<file path="config.mk">
export PLATFORM = ihp-sg13g2
export DESIGN_NAME = wordline_sequencer
export DESIGN_NICKNAME = d
export VERILOG_FILES = /design/src/rtl/wordline_sequencer.sv
export SDC_FILE = /design/constraint.sdc
export NUM_CORES = 1
export LEC_CHECK = 0
export BUFFER_PORTS_ARGS = -buffer_cell sg13g2_buf_2
export CORE_AREA = 17 17 80 83
export DETAILED_ROUTE_END_ITERATION = 10
export DIE_AREA = 0 0 97 100
export HOLD_SLACK_MARGIN = 0.06
export PLACE_DENSITY = 0.84
export SYNTH_ARGS = -nofsm -noshare
export SYNTH_HDL_FRONTEND = slang
export SYNTH_SLANG_ARGS = --single-unit
</file>
<file path="constraint.sdc">
create_clock -name clk -period 1.4 [get_ports clk]
set_input_delay 0.28 -clock clk [delete_from_list [all_inputs] [get_ports clk]]
set_output_delay 0.28 -clock clk [all_outputs]
set_load 0.01 [all_outputs]
</file>
<file path="src/rtl/wordline_sequencer.sv">
// Registered row sequencer: per row a PRE_CYC precharge phase then a PULSE_CYC one-hot wordline pulse.
// Accept-to-first-precharge latency is 1 cycle; req is ignored (not queued) while busy; ready only in IDLE.
module wordline_sequencer #(
  parameter int ADR_W     = 3,
  parameter int PRE_CYC   = 1,
  parameter int PULSE_CYC = 2
) (
  input  logic                  clk,
  input  logic                  rst_n,
  input  logic                  req,
  input  logic [ADR_W-1:0]      adr,
  input  logic [ADR_W-1:0]      burst,
  input  logic                  we,
  output logic                  ready,
  output logic                  pre,
  output logic [2**ADR_W-1:0]   sel_x,
  output logic                  wen,
  output logic [ADR_W-1:0]      cur_adr,
  output logic                  done
);

  localparam int ROWS  = 2**ADR_W;
  localparam int MAXC  = (PRE_CYC > PULSE_CYC) ? PRE_CYC : PULSE_CYC;
  localparam int CNT_W = (MAXC > 1) ? $clog2(MAXC) : 1;
  localparam logic [CNT_W-1:0] PRE_LAST = CNT_W'(PRE_CYC - 1);
  localparam logic [CNT_W-1:0] PUL_LAST = CNT_W'(PULSE_CYC - 1);
  localparam logic [ROWS-1:0]  ONE_ROW  = ROWS'(1);

  typedef enum logic [1:0] {IDLE, PRE, WL} state_t;

  state_t            state_q, state_d;
  logic [CNT_W-1:0]  cnt_q, cnt_d;
  logic [ADR_W-1:0]  rem_q, rem_d;
  logic [ADR_W-1:0]  adr_q, adr_d;
  logic              we_q, we_d;
  logic              pre_q, pre_d;
  logic [ROWS-1:0]   sel_q, sel_d;
  logic              wen_q, wen_d;
  logic              done_q, done_d;

  always_ff @(posedge clk or negedge rst_n) begin
    if (!rst_n) begin
      state_q <= IDLE;
      cnt_q   <= '0;
      rem_q   <= '0;
      adr_q   <= '0;
      we_q    <= 1'b0;
      pre_q   <= 1'b0;
      sel_q   <= '0;
      wen_q   <= 1'b0;
      done_q  <= 1'b0;
    end else begin
      state_q <= state_d;
      cnt_q   <= cnt_d;
      rem_q   <= rem_d;
      adr_q   <= adr_d;
      we_q    <= we_d;
      pre_q   <= pre_d;
      sel_q   <= sel_d;
      wen_q   <= wen_d;
      done_q  <= done_d;
    end
  end

  always_comb begin
    state_d = state_q;
    cnt_d   = cnt_q;
    rem_d   = rem_q;
    adr_d   = adr_q;
    we_d    = we_q;
    done_d  = 1'b0;
    case (state_q)
      IDLE: begin
        if (req) begin
          state_d = PRE;
          cnt_d   = '0;
          adr_d   = adr;
          rem_d   = burst;
          we_d    = we;
        end
      end
      PRE: begin
        if (cnt_q == PRE_LAST) begin
          state_d = WL;
          cnt_d   = '0;
        end else begin
          cnt_d = cnt_q + 1'b1;
        end
      end
      WL: begin
        if (cnt_q == PUL_LAST) begin
          cnt_d = '0;
          if (rem_q != '0) begin
            state_d = PRE;
            adr_d   = adr_q + 1'b1;
            rem_d   = rem_q - 1'b1;
          end else begin
            state_d = IDLE;
            done_d  = 1'b1;
          end
        end else begin
          cnt_d = cnt_q + 1'b1;
        end
      end
      default: state_d = IDLE;
    endcase
    // Outputs are decoded from the next state so every array-facing signal leaves a flop.
    pre_d = (state_d == PRE);
    sel_d = (state_d == WL) ? (ONE_ROW << adr_d) : '0;
    wen_d = (state_d == WL) && we_d;
  end

  assign ready   = (state_q == IDLE);
  assign pre     = pre_q;
  assign sel_x   = sel_q;
  assign wen     = wen_q;
  assign cur_adr = adr_q;
  assign done    = done_q;

endmodule

</file>
After elaboration in Yosys (flattened, before gate mapping)
Cells that the tools add are included. Widths: inputs -> output; s select.

Reduce and logical (&&, ||, !) cells: 7. $add $sub $neg: 3. Shift-type cells: 1. Equality and inequality tests: 7. Mux-type cells: 23.

Operators by type and width (count): $mux 3 (6); $pmux 3 s2 (2); $mux 1 (9); $mux 8 (1); $shl 1x3->8 const A (1); $mux 2 (3); $ne 2x2->1 const B (3); $pmux 2 s3 (1); $reduce_bool 3->1 (2); $eq 2x1->1 const B (2); $eq 2x2->1 const B (2); $reduce_and 4->1 (1); $add 3x1->3 const B (1); $pmux 1 s3 (1); $sub 3x1->3 const B (1); $logic_not 2->1 (1); $reduce_and 2->1 (1); $reduce_bool 2->1 (1); $add 1x1->1 const B (1); $logic_and 1x1->1 (1).

Word-level logic and storage cells: 50. Bits in registers: 21.

Longest topological paths before layout
Gate-level depths: netlist of run 1.

Word-level depth: 6. Depth in mapped cells: 6. Gate-level depth less buffers: 4.

Worst setup path before layout of run 1
No wires, ideal clock.

Path type: flip-flop to flip-flop. Start: reg state_q[0]. End: reg sel_q[1], in the netlist sel_x[1]. Data arrival time: 0.922 ns. Path slack: 0.358 ns. Cell stages (with the launch flop): 6. Clock period less this slack: 1.042 ns. Required time: 1.279 ns. Path buffers: 1. Path through: dfrbpq_1 -> buf_16 -> nand3b_1 -> nor3_2 -> a21o_1 -> and4_1.

Cells in the longest elaborated chain, start to end: 4. Elaborated cells between the ends (all ways): 11.

RTL lines: start: declaration (line 31) `state_t state_q, state_d;`; start signal: assignment (line 53) `state_q <= state_d;`; $eq 2x2->1 (tied with other cells) (line 72) `case (state_q)`; $pmux 2 s3 or $pmux 3 s2 (tied branches) (line 72); $eq 2x2->1 or $shl 1x3->8 (tied branches) (line 109) `sel_d = (state_d == WL) ? (ONE_ROW << adr_d) : '0;`; $mux 8 (*) (line 109); named net sel_d[1] (line 37) `logic [ROWS-1:0] sel_q, sel_d;`; end signal: assignment (line 59) `sel_q <= sel_d;`; end: declaration (line 37).

Mark *: on every way through the listed nets, which the timed path passes. The rest lies on a longest branch. A chain may end at the register's enable or synchronous reset.

Worst setup path in the final report of run 1
Start: reg rem_q[0]. End: reg sel_q[1], in the netlist sel_x[1].

Cells in the longest elaborated chain, start to end: 6. Elaborated cells between the ends (all ways): 10.

RTL lines: start: declaration (line 33) `logic [ADR_W-1:0] rem_q, rem_d;`; start signal: assignment (line 55) `rem_q <= rem_d;`; $reduce_bool 3->1 (*) (line 93) `if (rem_q != '0) begin`; $mux 1 or $mux 3 (tied branches) (line 93); $mux 2 or $mux 3 (tied branches) (line 91) `if (cnt_q == PUL_LAST) begin`; $pmux 2 s3 or $pmux 3 s2 (tied branches) (line 72); $eq 2x2->1 or $shl 1x3->8 (tied branches) (line 109); $mux 8 (*) (line 109); named net sel_d[1] (line 37).

Marked as above.

==> summary.md, run 1 <==
| Metric | Value |
|---|---|
| Die Y | `100 um` |
| Total Die Area | `9700 um^2` |
| RR Endpoint | `sel_x[1]$_DFF_PN0_` |
| Avg Vias per Cell | `6.30` |
| Yosys cell types | `31` |
| Layout cell share with drive strength beyond 1 | `24.8%` |
| Hold depth | `3` |
| Yosys top cell by area | `dfrbpq_1` |
| Htree depth | `2` |
| Worst Setup Start Kind | `register` |
| Sw frac | `31.2%` |
| Total clock sinks | `20` |
| Largest stage delay on the critical path | `260 ps` |
| Crit path buffers/inverters | `0` |
| VDD IR max | `4.58 mV` |
| Worst-margin pin slew | `245 ps` |
| Grt ovf | `0` |
| Length of routed Metal3 wiring | `1320 um` |
| Hold_ws | `302 ps` |
| Avg Cell Area, Syn | `17.2 um^2` |
| CTS resizes | `0` |
| Total CTS buffers | `5` |
| Row count | `16` |
| NetSw | `647 uW` |
| R2R cell count | `4` |
| Sequential share of the synthesized area | `50.3%` |
| Compound-Gate Fraction of Synth Area | `14.9%` |
| Ports | `25` |
| Share of total power in combinational logic | `33.7%` |
| Synth top area cells | `dfrbpq_1 50%, a21oi_1 5.6%, o21ai_1 4.7%, nand2b_1 3.7%, nor2_1 3.0%` |
| Slowest stage cell, crit path | `dfrbpq_1` |
| Crit-path cells | `or3_1, nand4_1, a221oi_1, and4_1` |
| Slew Limit Fails | `0` |
| Drt first pass iters | `4` |
| Crit end category | `register` |
| Wl on Metal2 | `1970 um` |
| Diode count | `0` |
| Post-Syn Nets | `123` |
| Hold path start | `adr[2]` |
| Post-Syn Instances | `113` |
| Initial antenna violation count | `0` |
| Clk pwr share | `8.8%` |
| XOR/XNOR Fraction of Synth Area | `0.745%` |
| Synth-to-Final Area Change | `11.8%` |
| Critical Path RT | `1470 ps` |
| Worst-Skew Late Latency | `190 ps` |
| Int Power | `1.43 mW` |
| Largest fanout on the critical path | `8` |
| Core area | `3770 um^2` |
| Final hold vios | `0` |
| Detail Route Metal4 WL | `117 um` |
| Pwr per Cell Area | `952 nW/um^2` |
| Fin util | `57.7%` |
| Initial Util | `51.6%` |
| Detailed Route Iter0 Violations | `83` |
| Design Power | `2.07 mW` |
| Final worst slack | `204 ps` |
| Crit path DAT | `1270 ps` |
| First-pass GRT wire length | `5340 um` |
| Skew final | `8.55 ps` |
| Routability cong. | `0.455` |
| Final wirelength | `3410 um` |
| Multiplexer area fraction after synthesis | `1.86%` |
| Max-fanout violation count | `0` |
| Share of the synthesized area in the top cell type | `50.3%` |
| Status | `complete, no violations` |
| Number of port buffers | `24` |
| Tcrit/Tclk final | `85.4%` |
| Static Leak | `108 nW` |
| # setup viols final | `0` |
| Tapcells inserted | `0` |
| CTS Hold Buffers Added | `0` |
| CTS tree | `done` |
| GR Util All Layers | `5.19%` |
| Setup TNS | `0 ps` |
| Clock transition at path regs | `60 ps` |
| DRC viols | `0` |
| Mapped Area | `1950 um^2` |
| Fill cells | `218` |
| Sequential group share of total power | `57.5%` |
| CTS Buffer Depth | `2` |
| Tmin final | `1200 ps` |
| RSZ-0062 raised after global routing | `false` |
| Routed vias | `914` |
| Seq cells post-synth | `20` |
| Max Freq | `836 MHz` |
| WS Path Type | `reg2reg` |
| Root Buffer | `buf_2` |
| Max-slew headroom | `90.2%` |
| Largest net degree at the start of global routing | `9` |
| Die width | `97 um` |
| Synth warn | `1` |
| Simple-gate share of the synthesized area | `25.5%` |
| Crit path max-delay family | `simple AND/OR/NAND/NOR gates` |
| HPWL Detailed | `2730 um` |
| Worst r2r src | `rem_q[0]$_DFFE_PN0P_` |
| Main combinational cell family by area after synthesis | `simple AND/OR/NAND/NOR gates` |
| Worst R2R Setup Slack | `200 ps` |
| Avg WL per Cell | `23.5 um` |
| Hold-critical path endpoint | `sel_x[6]$_DFF_PN0_` |
| Vias in the first global route | `905` |
| Worst Hold Class | `in2reg` |
| Max cap viols | `0` |
| Post-detailed-route count of antenna-violating nets | `0` |
| Nets@finish | `157` |
| Setup Fix Bufs, Post-CTS | `0` |
| DP Worst Slack | `221 ps` |
[tightest hold or removal path, cell delays in order]
cell	delay (ps)
buf_2	60
nand3_1	50
a21oi_1	60
[metrics by stage]
stage,instance area [um^2],instances
3_3_place_gp,2130,140
2_1_floorplan,1950,113
4_1_cts,2180,145
6_report,2180,145
3_5_place_dp,2130,140
5_1_grt,2180,145
[how the worst max path moves through the flow]
stage / depth (start not counted) / slack [ps] / startpoint / endpoint
after global placement: 5 / 270 / req / sel_x[1]$_DFF_PN0_
after global routing: 4 / 110 / rem_q[0]$_DFFE_PN0P_ / sel_x[1]$_DFF_PN0_
after floorplan: 5 / 360 / state_q[0]$_DFF_PN0_ / sel_x[1]$_DFF_PN0_
final: 4 / 200 / rem_q[0]$_DFFE_PN0P_ / sel_x[1]$_DFF_PN0_
after detailed placement: 5 / 220 / req / sel_x[1]$_DFF_PN0_
after CTS: 4 / 230 / state_q[1]$_DFF_PN0_ / ready
[final cells by class]
type,instances,area [um^2],share of cell area (%)
Multi-Input combinational cell,81,838,38.5
Clock buffer,5,45.4,2.08
Sequential cell,20,980,45.0
Timing Repair Buffer,32,276,12.7
Inverter,7,39.9,1.83
[registers in the layout, indices dropped and copies added, names as in the netlist]
signal   count
sel_x        8
we_q         1
state_q      2
done         1
wen          1
cur_adr      3
cnt_q        1
rem_q        3
[cells in the mapped netlist, drive strengths merged]
cell type	count
buf	5
a22oi	2
nor3	5
and3	5
nor4	2
inv	7
nand2	4
nor2	9
nand3b	2
nor2b	5
a21o	2
or3	1
nand2b	8
and4	2
nand3	2
a221oi	3
nand4	2
dfrbpq	20
xnor2	1
mux2	2
a21oi	12
and2	2
o21ai	10
[power groups by stage]
stage / Sequential (mW) / Combinational, mW / Clock [mW]
final: 1.19 / 0.698 / 0.183
after global routing: 1.21 / 0.775 / 0.211
after CTS: 1.19 / 0.699 / 0.189
after detailed placement: 1.20 / 0.697 / 0
after global placement: 1.19 / 0.673 / 0
after floorplan: 1.18 / 0.542 / 0
[kinds of logic (layout without fill, tap and decap cells)]
group / after synthesis / after routing
flip-flops: 20 / 20
AND/OR/NAND/NOR: 49 / 49
buffers and inverters: 12 / 44
AO/OA/AOI/OAI: 29 / 29
multiplexers: 2 / 2
XOR/XNOR: 1 / 1
[layer usage]
metal | part of all wire (%) | track usage [%] | vias to the layer above
Metal1 | - | - | 483
Metal2 | 58 | 14.9 | 406
Metal3 | 39 | 7.06 | 25
Metal4 | 3.4 | 0 | 0
Metal5 | 0 | 0 | -
[placed cells by master, fill, tap and decap left out, drive strengths merged, types with 3 or more instances in the layout]
cell    instances
buf            37
nor2b           5
nand2           4
nor3            5
dfrbpq         20
and3            5
nor2            9
nand2b          8
o21ai          10
inv             7
a221oi          3
a21oi          12
No activity file was read; power rests on OpenSTA's default activity.
==> run 2, diff against run 1 <==
--- a/config.mk
+++ b/config.mk
@@ -6,11 +6,12 @@
 export NUM_CORES = 1
 export LEC_CHECK = 0
 export BUFFER_PORTS_ARGS = -buffer_cell sg13g2_buf_2
-export CORE_AREA = 17 17 80 83
+export CORE_AREA = 35 35 98 101
 export DETAILED_ROUTE_END_ITERATION = 10
-export DIE_AREA = 0 0 97 100
+export DIE_AREA = 0 0 133 136
 export HOLD_SLACK_MARGIN = 0.06
 export PLACE_DENSITY = 0.84
+export SETUP_SLACK_MARGIN = 0.5
 export SYNTH_ARGS = -nofsm -noshare
 export SYNTH_HDL_FRONTEND = slang
 export SYNTH_SLANG_ARGS = --single-unit
==> run 2 against run 1 <==
  * Via count is 25% higher
  * Cell count grew 21%
  * First-iteration DRC count rose by 48%
  * Worst setup slack better by 120 ps
  * Total power up 17%
  * Non-clock buffer count up 28
  * Largest power group unchanged
  * Critical endpoint unchanged
==> summary.md, run 2 (synthesized netlist as in run 1, its figures left out) <==
| Metric | Value |
|---|---|
| Largest fanout on the critical path | `4 (-4)` |
| Crit-path cells | `buf_2, nand3b_1, buf_1, nor3_2, a21o_1, and4_1` |
| Tapcells inserted | `0 (unchanged)` |
| Synth-to-Final Area Change | `29.2%` |
| Tcrit/Tclk final | `76.7% (-8.7 points)` |
| Largest net degree at the start of global routing | `9 (unchanged)` |
| Inst Count DP | `141 (+0.71%)` |
| Worst-Skew Late Latency | `190 ps (about the same)` |
| Worst r2r src | `state_q[1]$_DFF_PN0_` |
| Detailed Route Iter0 Violations | `123 (+48%)` |
| Number of port buffers | `24 (unchanged)` |
| Ports | `25 (unchanged)` |
| Hold path start | `we` |
| Routed vias | `1141 (+25%)` |
| Grt ovf | `0 (unchanged)` |
| Crit path DAT | `1150 ps (-120 ps)` |
| VDD IR max | `4.20 mV (-8.3%)` |
| Diode count | `0 (unchanged)` |
| Slew Limit Fails | `0 (unchanged)` |
| R2R cell count | `6 (+2)` |
| Htree depth | `2 (unchanged)` |
| Root Buffer | `buf_2` |
| Worst Hold Class | `in2reg` |
| Static Leak | `98.6 nW (-8.9%)` |
| Max Freq | `932 MHz (+11%)` |
| CTS Buffer Depth | `2 (unchanged)` |
| Crit end category | `register` |
| Avg WL per Cell | `27.2 um (+16%)` |
| Largest register FFs | `8 (unchanged)` |
| Routability cong. | `0.472 (+3.7%)` |
| Post-route insts no fill | `176 (+21%)` |
| Worst-margin pin slew | `237 ps (-7.40 ps)` |
| Clock transition at path regs | `60 ps (about the same)` |
| Nets@finish | `185 (+18%)` |
| Drt first pass iters | `4 (unchanged)` |
| Max-slew headroom | `90.5% (+0.30 points)` |
| Die Y | `136 um (+36%)` |
| Most frequent cells in the layout | `38 x buf_2, 26 x buf_1, 12 x dfrbpq_1` |
| Max-fanout violation count | `0 (unchanged)` |
| Vias in the first global route | `972 (+7.4%)` |
| Row count | `16 (unchanged)` |
| Total clock sinks | `20 (unchanged)` |
| Critical Path RT | `1470 ps (about the same)` |
| Final wirelength | `4780 um (+40%)` |
| Largest stage delay on the critical path | `210 ps (-50 ps)` |
| Core area | `3800 um^2 (+0.77%)` |
| Avg Vias per Cell | `6.48 (+2.8%)` |
| Status | `complete, no violations` |
| Post-detailed-route count of antenna-violating nets | `0 (unchanged)` |
| # setup viols final | `0 (unchanged)` |
| Pwr per Cell Area | `965 nW/um^2 (+1.4%)` |
| Total CTS buffers | `5 (unchanged)` |
| Worst Setup Start Kind | `register` |
| Initial Util | `51.2% (-0.39 points)` |
| Tmin final | `1070 ps (-122 ps)` |
| DRC viols | `0 (unchanged)` |
| Design Power | `2.43 mW (+17%)` |
| RR Endpoint | `sel_x[1]$_DFF_PN0_` |
| Initial antenna violation count | `0 (unchanged)` |
| Slowest stage cell, crit path | `dfrbpq_2` |
| First-pass GRT wire length | `6610 um (+24%)` |
| Worst R2R Setup Slack | `330 ps (+120 ps)` |
| Crit path from | `state_q[1]$_DFF_PN0_` |
| WS Path Type | `reg2reg` |
| Die width | `133 um (+37%)` |
| CTS tree | `done` |
| Max cap viols | `0 (unchanged)` |
| Hold_ws | `297 ps (-4.77 ps)` |
| Most common library cell in the layout ignoring fill and taps | `buf_2` |
| Setup TNS | `0 ps (unchanged)` |
| Layout cell share with drive strength beyond 1 | `36.9% (+12 points)` |
| HPWL Detailed | `3280 um (+20%)` |
| RSZ-0062 raised after global routing | `true` |
| Total Die Area | `18100 um^2 (+86%)` |
| Setup crit end | `sel_x[1]$_DFF_PN0_` |
| GR Util All Layers | `3.30% (-1.9 points)` |
| Skew final | `2.50 ps (-6.05 ps)` |
| Final hold vios | `0 (unchanged)` |
-- run 2: cell types whose count changed in the layout (fill, tap and decap cells not counted), moves of 8 or more --
| cell | previous run | this run |
|---|---|---|
| dfrbpq_1 | 20 | 12 |
| buf_2 | 29 | 38 |
| buf_1 | 8 | 26 |
| dfrbpq_2 | 0 | 8 |
-- run 2: where the power goes --
group	internal [mW]	switching [mW]	total [mW]
sequential	1.07	0.111	1.18
clock	0.0948	0.117	0.212
combinational	0.479	0.563	1.04
-- run 2: timing repair --
item	in CTS	in global routing
resized for setup	17	12
endpoints found under the setup margin	20	22
pin swaps	11	9
gates cloned	0	0
setup buffers	17	10
hold buffers	0	0
-- run 2: worst min-delay path by stage --
stage	end	slack (ps)	cells past startpoint
2_1_floorplan	we_q$_DFF_PN0_	300	1
3_3_place_gp	we_q$_DFF_PN0_	310	1
3_5_place_dp	we_q$_DFF_PN0_	310	1
4_1_cts	sel_x[6]$_DFF_PN0_	290	3
5_1_grt	we_q$_DFF_PN0_	280	2
6_report	we_q$_DFF_PN0_	300	2
-- run 2: final cells by class --
| cell class | count | area, um^2 |
|---|---|---|
| clock buffers | 8 | 67.1 |
| fillers | 178 | 1280 |
| inverters | 7 | 43.5 |
| multi-input cells | 81 | 871 |
| flip-flops and latches | 20 | 994 |
| repair buffers | 60 | 543 |
-- run 2: metal layers --
layer / part of all wire (%) / routed length (um) / global-route usage, %
Metal2: 57 / 2740 / 9.08
Metal4: 4.0 / 189 / 0
Metal5: 0.73 / 35 / 0
Metal3: 38 / 1810 / 4.65
-- run 2: metrics by stage --
step	setup slack, ps	area [um^2]	utilization, %
6_report	327	2520	66.2
5_1_grt	285	2520	66.2
4_1_cts	347	2390	62.9
3_5_place_dp	237	2150	56.4
3_3_place_gp	260	2150	56.4
2_1_floorplan	370	1960	-
-- run 2: critical path: cells and delay by family (launching register included) --
family | cells | cell delay [ps]
DFF | 1 | 210
and+or+nand+nor | 3 | 380
buffers and inverters | 2 | 200
AOI/OAI and AO/OA | 1 | 170
==> run 3, diff against run 2 <==
--- a/config.mk
+++ b/config.mk
@@ -5,12 +5,13 @@
 export SDC_FILE = /design/constraint.sdc
 export NUM_CORES = 1
 export LEC_CHECK = 0
+export ABC_AREA = 1
 export BUFFER_PORTS_ARGS = -buffer_cell sg13g2_buf_2
 export CORE_AREA = 35 35 98 101
 export DETAILED_ROUTE_END_ITERATION = 10
 export DIE_AREA = 0 0 133 136
 export HOLD_SLACK_MARGIN = 0.06
-export PLACE_DENSITY = 0.84
+export PLACE_DENSITY = 0.78
 export SETUP_SLACK_MARGIN = 0.5
 export SYNTH_ARGS = -nofsm -noshare
 export SYNTH_HDL_FRONTEND = slang
==> constraint.sdc (replaced) <==
create_clock -name clk -period 0.9 [get_ports clk]
set_input_delay 0.18 -clock clk [delete_from_list [all_inputs] [get_ports clk]]
set_output_delay 0.18 -clock clk [all_outputs]
set_load 0.01 [all_outputs]
==> run 3 against run 2 <==
  * The run now ends with setup timing unresolved
  * Clock power is 65% higher
  * Flip-flop and latch count stayed put
  * Maximum frequency is 5.7% higher
  * Die area stayed put
  * Non-clock buffer count is 6 higher
  * Wire length is 13% lower
  * Sequential power is 52% higher
  * Core utilization is 2.6 points lower
  * Count of clock-buffer cells in the layout stayed put
  * Critical path depth is 2 higher
  * Design area is 4.0% lower
==> summary.md, run 3 <==
| Metric | Value |
|---|---|
| Tcrit/Tclk final | `113% (+36 points)` |
| Tmin final | `1020 ps (-57.7 ps)` |
| Htree depth | `2 (unchanged)` |
| Post-detailed-route count of antenna-violating nets | `0 (unchanged)` |
| Share of total power in combinational logic | `42.8% (about the same)` |
| Initial Util | `42.7% (-8.5 points)` |
| Failing checks | `setup timing` |
| Critical Path RT | `980 ps (-490 ps)` |
| Pwr per Cell Area | `1540 nW/um^2 (+60%)` |
| Routability cong. | `0.479 (+1.6%)` |
| Clock transition at path regs | `60 ps (about the same)` |
| Int Power | `2.59 mW (+58%)` |
| HPWL Detailed | `3010 um (-8.2%)` |
| Skew final | `16.3 ps (+13.8 ps)` |
| First-pass GRT wire length | `5950 um (-9.9%)` |
| Synth-to-Final Area Change | `48.8%` |
| Ports | `25 (unchanged)` |
| NetSw | `1.15 mW (+45%)` |
| Initial antenna violation count | `0 (unchanged)` |
| WS Path Type | `reg2reg` |
| Max-fanout violation count | `0 (unchanged)` |
| GR Util All Layers | `3.04% (-0.26 points)` |
| Total CTS buffers | `5 (unchanged)` |
| Metal4 global-route usage | `0% (unchanged)` |
| Post-Syn Instances | `95 (-16%)` |
| Crit path max-delay family | `simple AND/OR/NAND/NOR gates` |
| Detailed Route Iter0 Violations | `79 (-36%)` |
| Final wirelength | `4150 um (-13%)` |
| Largest fanout on the critical path | `4 (unchanged)` |
| CTS tree | `done` |
| Crit end category | `register` |
| Avg WL per Cell | `24.6 um (-9.5%)` |
| Total clock sinks | `20 (unchanged)` |
| Worst Hold Class | `in2reg` |
| Number of port buffers | `24 (unchanged)` |
| Avg Cell Area, Syn | `17.1 um^2 (-0.77%)` |
| Nets@finish | `178 (-3.8%)` |
| Core area | `3800 um^2 (unchanged)` |
| Max Freq | `985 MHz (+5.7%)` |
| Worst R2R Setup Slack | `-120 ps (-440 ps)` |
| Synth warn | `1 (unchanged)` |
| Slowest stage cell, crit path | `dfrbpq_2` |
| Crit path buffers/inverters | `2 (unchanged)` |
| Worst-Skew Late Latency | `210 ps (+20 ps)` |
| Tapcells inserted | `0 (unchanged)` |
| Commonest cells in the netlist | `20 x dfrbpq_1, 15 x nor2_1, 13 x nand3_1` |
| Final hold vios | `0 (unchanged)` |
| Layout cell share with drive strength beyond 1 | `47.9% (+11 points)` |
| Worst Setup Start Kind | `register` |
| Design Power | `3.73 mW (+54%)` |
| Slew Limit Fails | `0 (unchanged)` |
| Crit path top cell by count | `nor2_2` |
| Crit path from | `state_q[0]$_DFF_PN0_` |
| Crit-path cells | `inv_4, nand2_2, nor2_2, inv_2, o21ai_1, nand2b_2, nand3_1, nor2_2` |
| Hold path start | `burst[0]` |
| Multi-input logic area | `637 um^2 (-27%)` |
| Clk pwr share | `9.4% (+0.7 points)` |
| GRT busiest layer | `Metal2` |
| RSZ-0062 raised after global routing | `true` |
| Max-slew headroom | `93.5% (+3.0 points)` |
| Largest stage delay on the critical path | `210 ps (about the same)` |
| Avg Vias per Cell | `5.41 (-16%)` |
| Crit path DAT | `1090 ps (-60 ps)` |
| # setup viols final | `11 (+11)` |
| Most frequent cells in the layout | `33 x buf_1, 32 x buf_2, 13 x nor2_2, 13 x nand3_1, 11 x dfrbpq_1` |
| Grt ovf | `0 (unchanged)` |
| Seq. cell area | `996 um^2 (+0.18%)` |
| Routed vias | `915 (-20%)` |
| Largest net degree at the start of global routing | `9 (unchanged)` |
| Ys flop type | `dfrbpq_1` |
| Die width | `133 um (unchanged)` |
| Drt first pass iters | `4 (unchanged)` |
| Sequential share of the synthesized area | `60.3% (+10 points)` |
| Diode count | `0 (unchanged)` |
| DRC viols | `0 (unchanged)` |
| VDD IR max | `10.1 mV (+140%)` |
| Largest register FFs | `8 (unchanged)` |
| Row count | `16 (unchanged)` |
| Root Buffer | `buf_2` |
| Mapped Area | `1630 um^2 (-17%)` |
| Status | `finished, violations left` |
| Synth top area cells | `dfrbpq_1 60%, nand3_1 7.3%, nor2_1 6.7%, nand2_2 4.7%, o21ai_1 3.9%` |
| Sw frac | `30.7% (-1.8 points)` |
| Most common library cell in the layout ignoring fill and taps | `buf_1` |
| Worst-margin pin slew | `163 ps (-74.6 ps)` |
| Share of the synthesized area in the top cell type | `60.3% (+10 points)` |
| Max cap viols | `0 (unchanged)` |
| Vias in the first global route | `922 (-5.1%)` |
| Worst r2r src | `state_q[0]$_DFF_PN0_` |
| Post-Syn Nets | `105 (-15%)` |
| Sequential group share of total power | `47.8% (-0.6 points)` |
| Fin util | `63.6% (-2.6 points)` |
| Final worst slack | `-116 ps (-442 ps)` |
| CTS Buffer Depth | `2 (unchanged)` |
| Yosys top cell by area | `dfrbpq_1` |
| Yosys cell types | `18 (-42%)` |
| Most frequent cell after synthesis | `dfrbpq_1` |
| GR Util Metal2 | `8.04% (-1.0 points)` |
| Die Y | `136 um (unchanged)` |
| Fill cells | `185 (+3.9%)` |
| Total Die Area | `18100 um^2 (unchanged)` |
| Seq cells post-synth | `20 (unchanged)` |
| Static Leak | `106 nW (+7.7%)` |
| Metal3 Use GR | `4.53% (-0.12 points)` |
[run 3: changes by cell type after synthesis, sizes merged, moves of 5 or more]
cell and change:
nand3 +11, a21oi -10, buf -5, nand2b -6
nand2 +10, nor2 +9, and3 -5
[run 3: final timing paths]
| check | end | cells past startpoint |
|---|---|---|
| min in group asynchronous | cur_adr[0]$_DFF_PN0_ | 1 |
| hold reg to reg | rem_q[2]$_DFFE_PN0P_ | 2 |
| setup / recovery | sel_x[5]$_DFF_PN0_ | 8 |
| hold / removal | rem_q[0]$_DFFE_PN0P_ | 3 |
| max in group asynchronous | wen$_DFF_PN0_ | 2 |
| setup reg to reg | sel_x[5]$_DFF_PN0_ | 8 |
[run 3: power groups by stage]
stage	combinational, mW	clock, mW	sequential (mW)
after global routing	1.74	0.386	1.81
after global placement	1.14	0	1.75
after floorplan	0.570	0	1.79
final	1.60	0.350	1.79
after CTS	1.38	0.344	1.78
after detailed placement	1.18	0	1.77
[run 3: worst min-delay path: cells and delay by family]
| kind | cells | cell delay (ps) |
|---|---|---|
| AO/OA/AOI/OAI | 2 | 130 |
| buffers and inverters | 1 | 60 |
[run 3: metrics by stage]
stage,setup slack (ps),cells,setup TNS (ps),hold slack [ps],area (um^2)
after floorplan,3.57,95,0,277,1630
after global placement,-62.2,148,-364,331,2070
after detailed placement,-114,148,-765,348,2070
after CTS,-89.0,162,-648,199,2290
after global routing,-203,169,-1970,177,2420
final,-116,169,-1010,202,2420
[run 3: logic make-up after synthesis]
| kind of cell | Yosys count | share of synthesized area [%] |
|---|---|---|
| compound gates | 11 | 6.47 |
| buf+inv | 10 | 3.91 |
| flops | 20 | 60.3 |
| simple gates | 54 | 29.4 |
[run 3: final cells by class]
| cell class | count | area share [%] |
|---|---|---|
| sequential | 20 | 41.2 |
| timing repair buffer | 66 | 26.8 |
| multi-input combinational | 65 | 26.3 |
| inverter | 10 | 2.93 |
| clock buffer | 8 | 2.78 |
[run 3: repair_timing]
action	4_1_cts	5_1_grt
setup buffers	6	7
pin swaps	15	10
gates cloned	0	0
hold buffers	0	0
gates resized for setup	24	12
endpoints found under the setup margin	43	35
[run 3: metal layers]
layer | wire [um] | share of wire, %
Metal5 | 0 | 0
Metal4 | 92 | 2.2
Metal3 | 1650 | 40
Metal2 | 2410 | 58
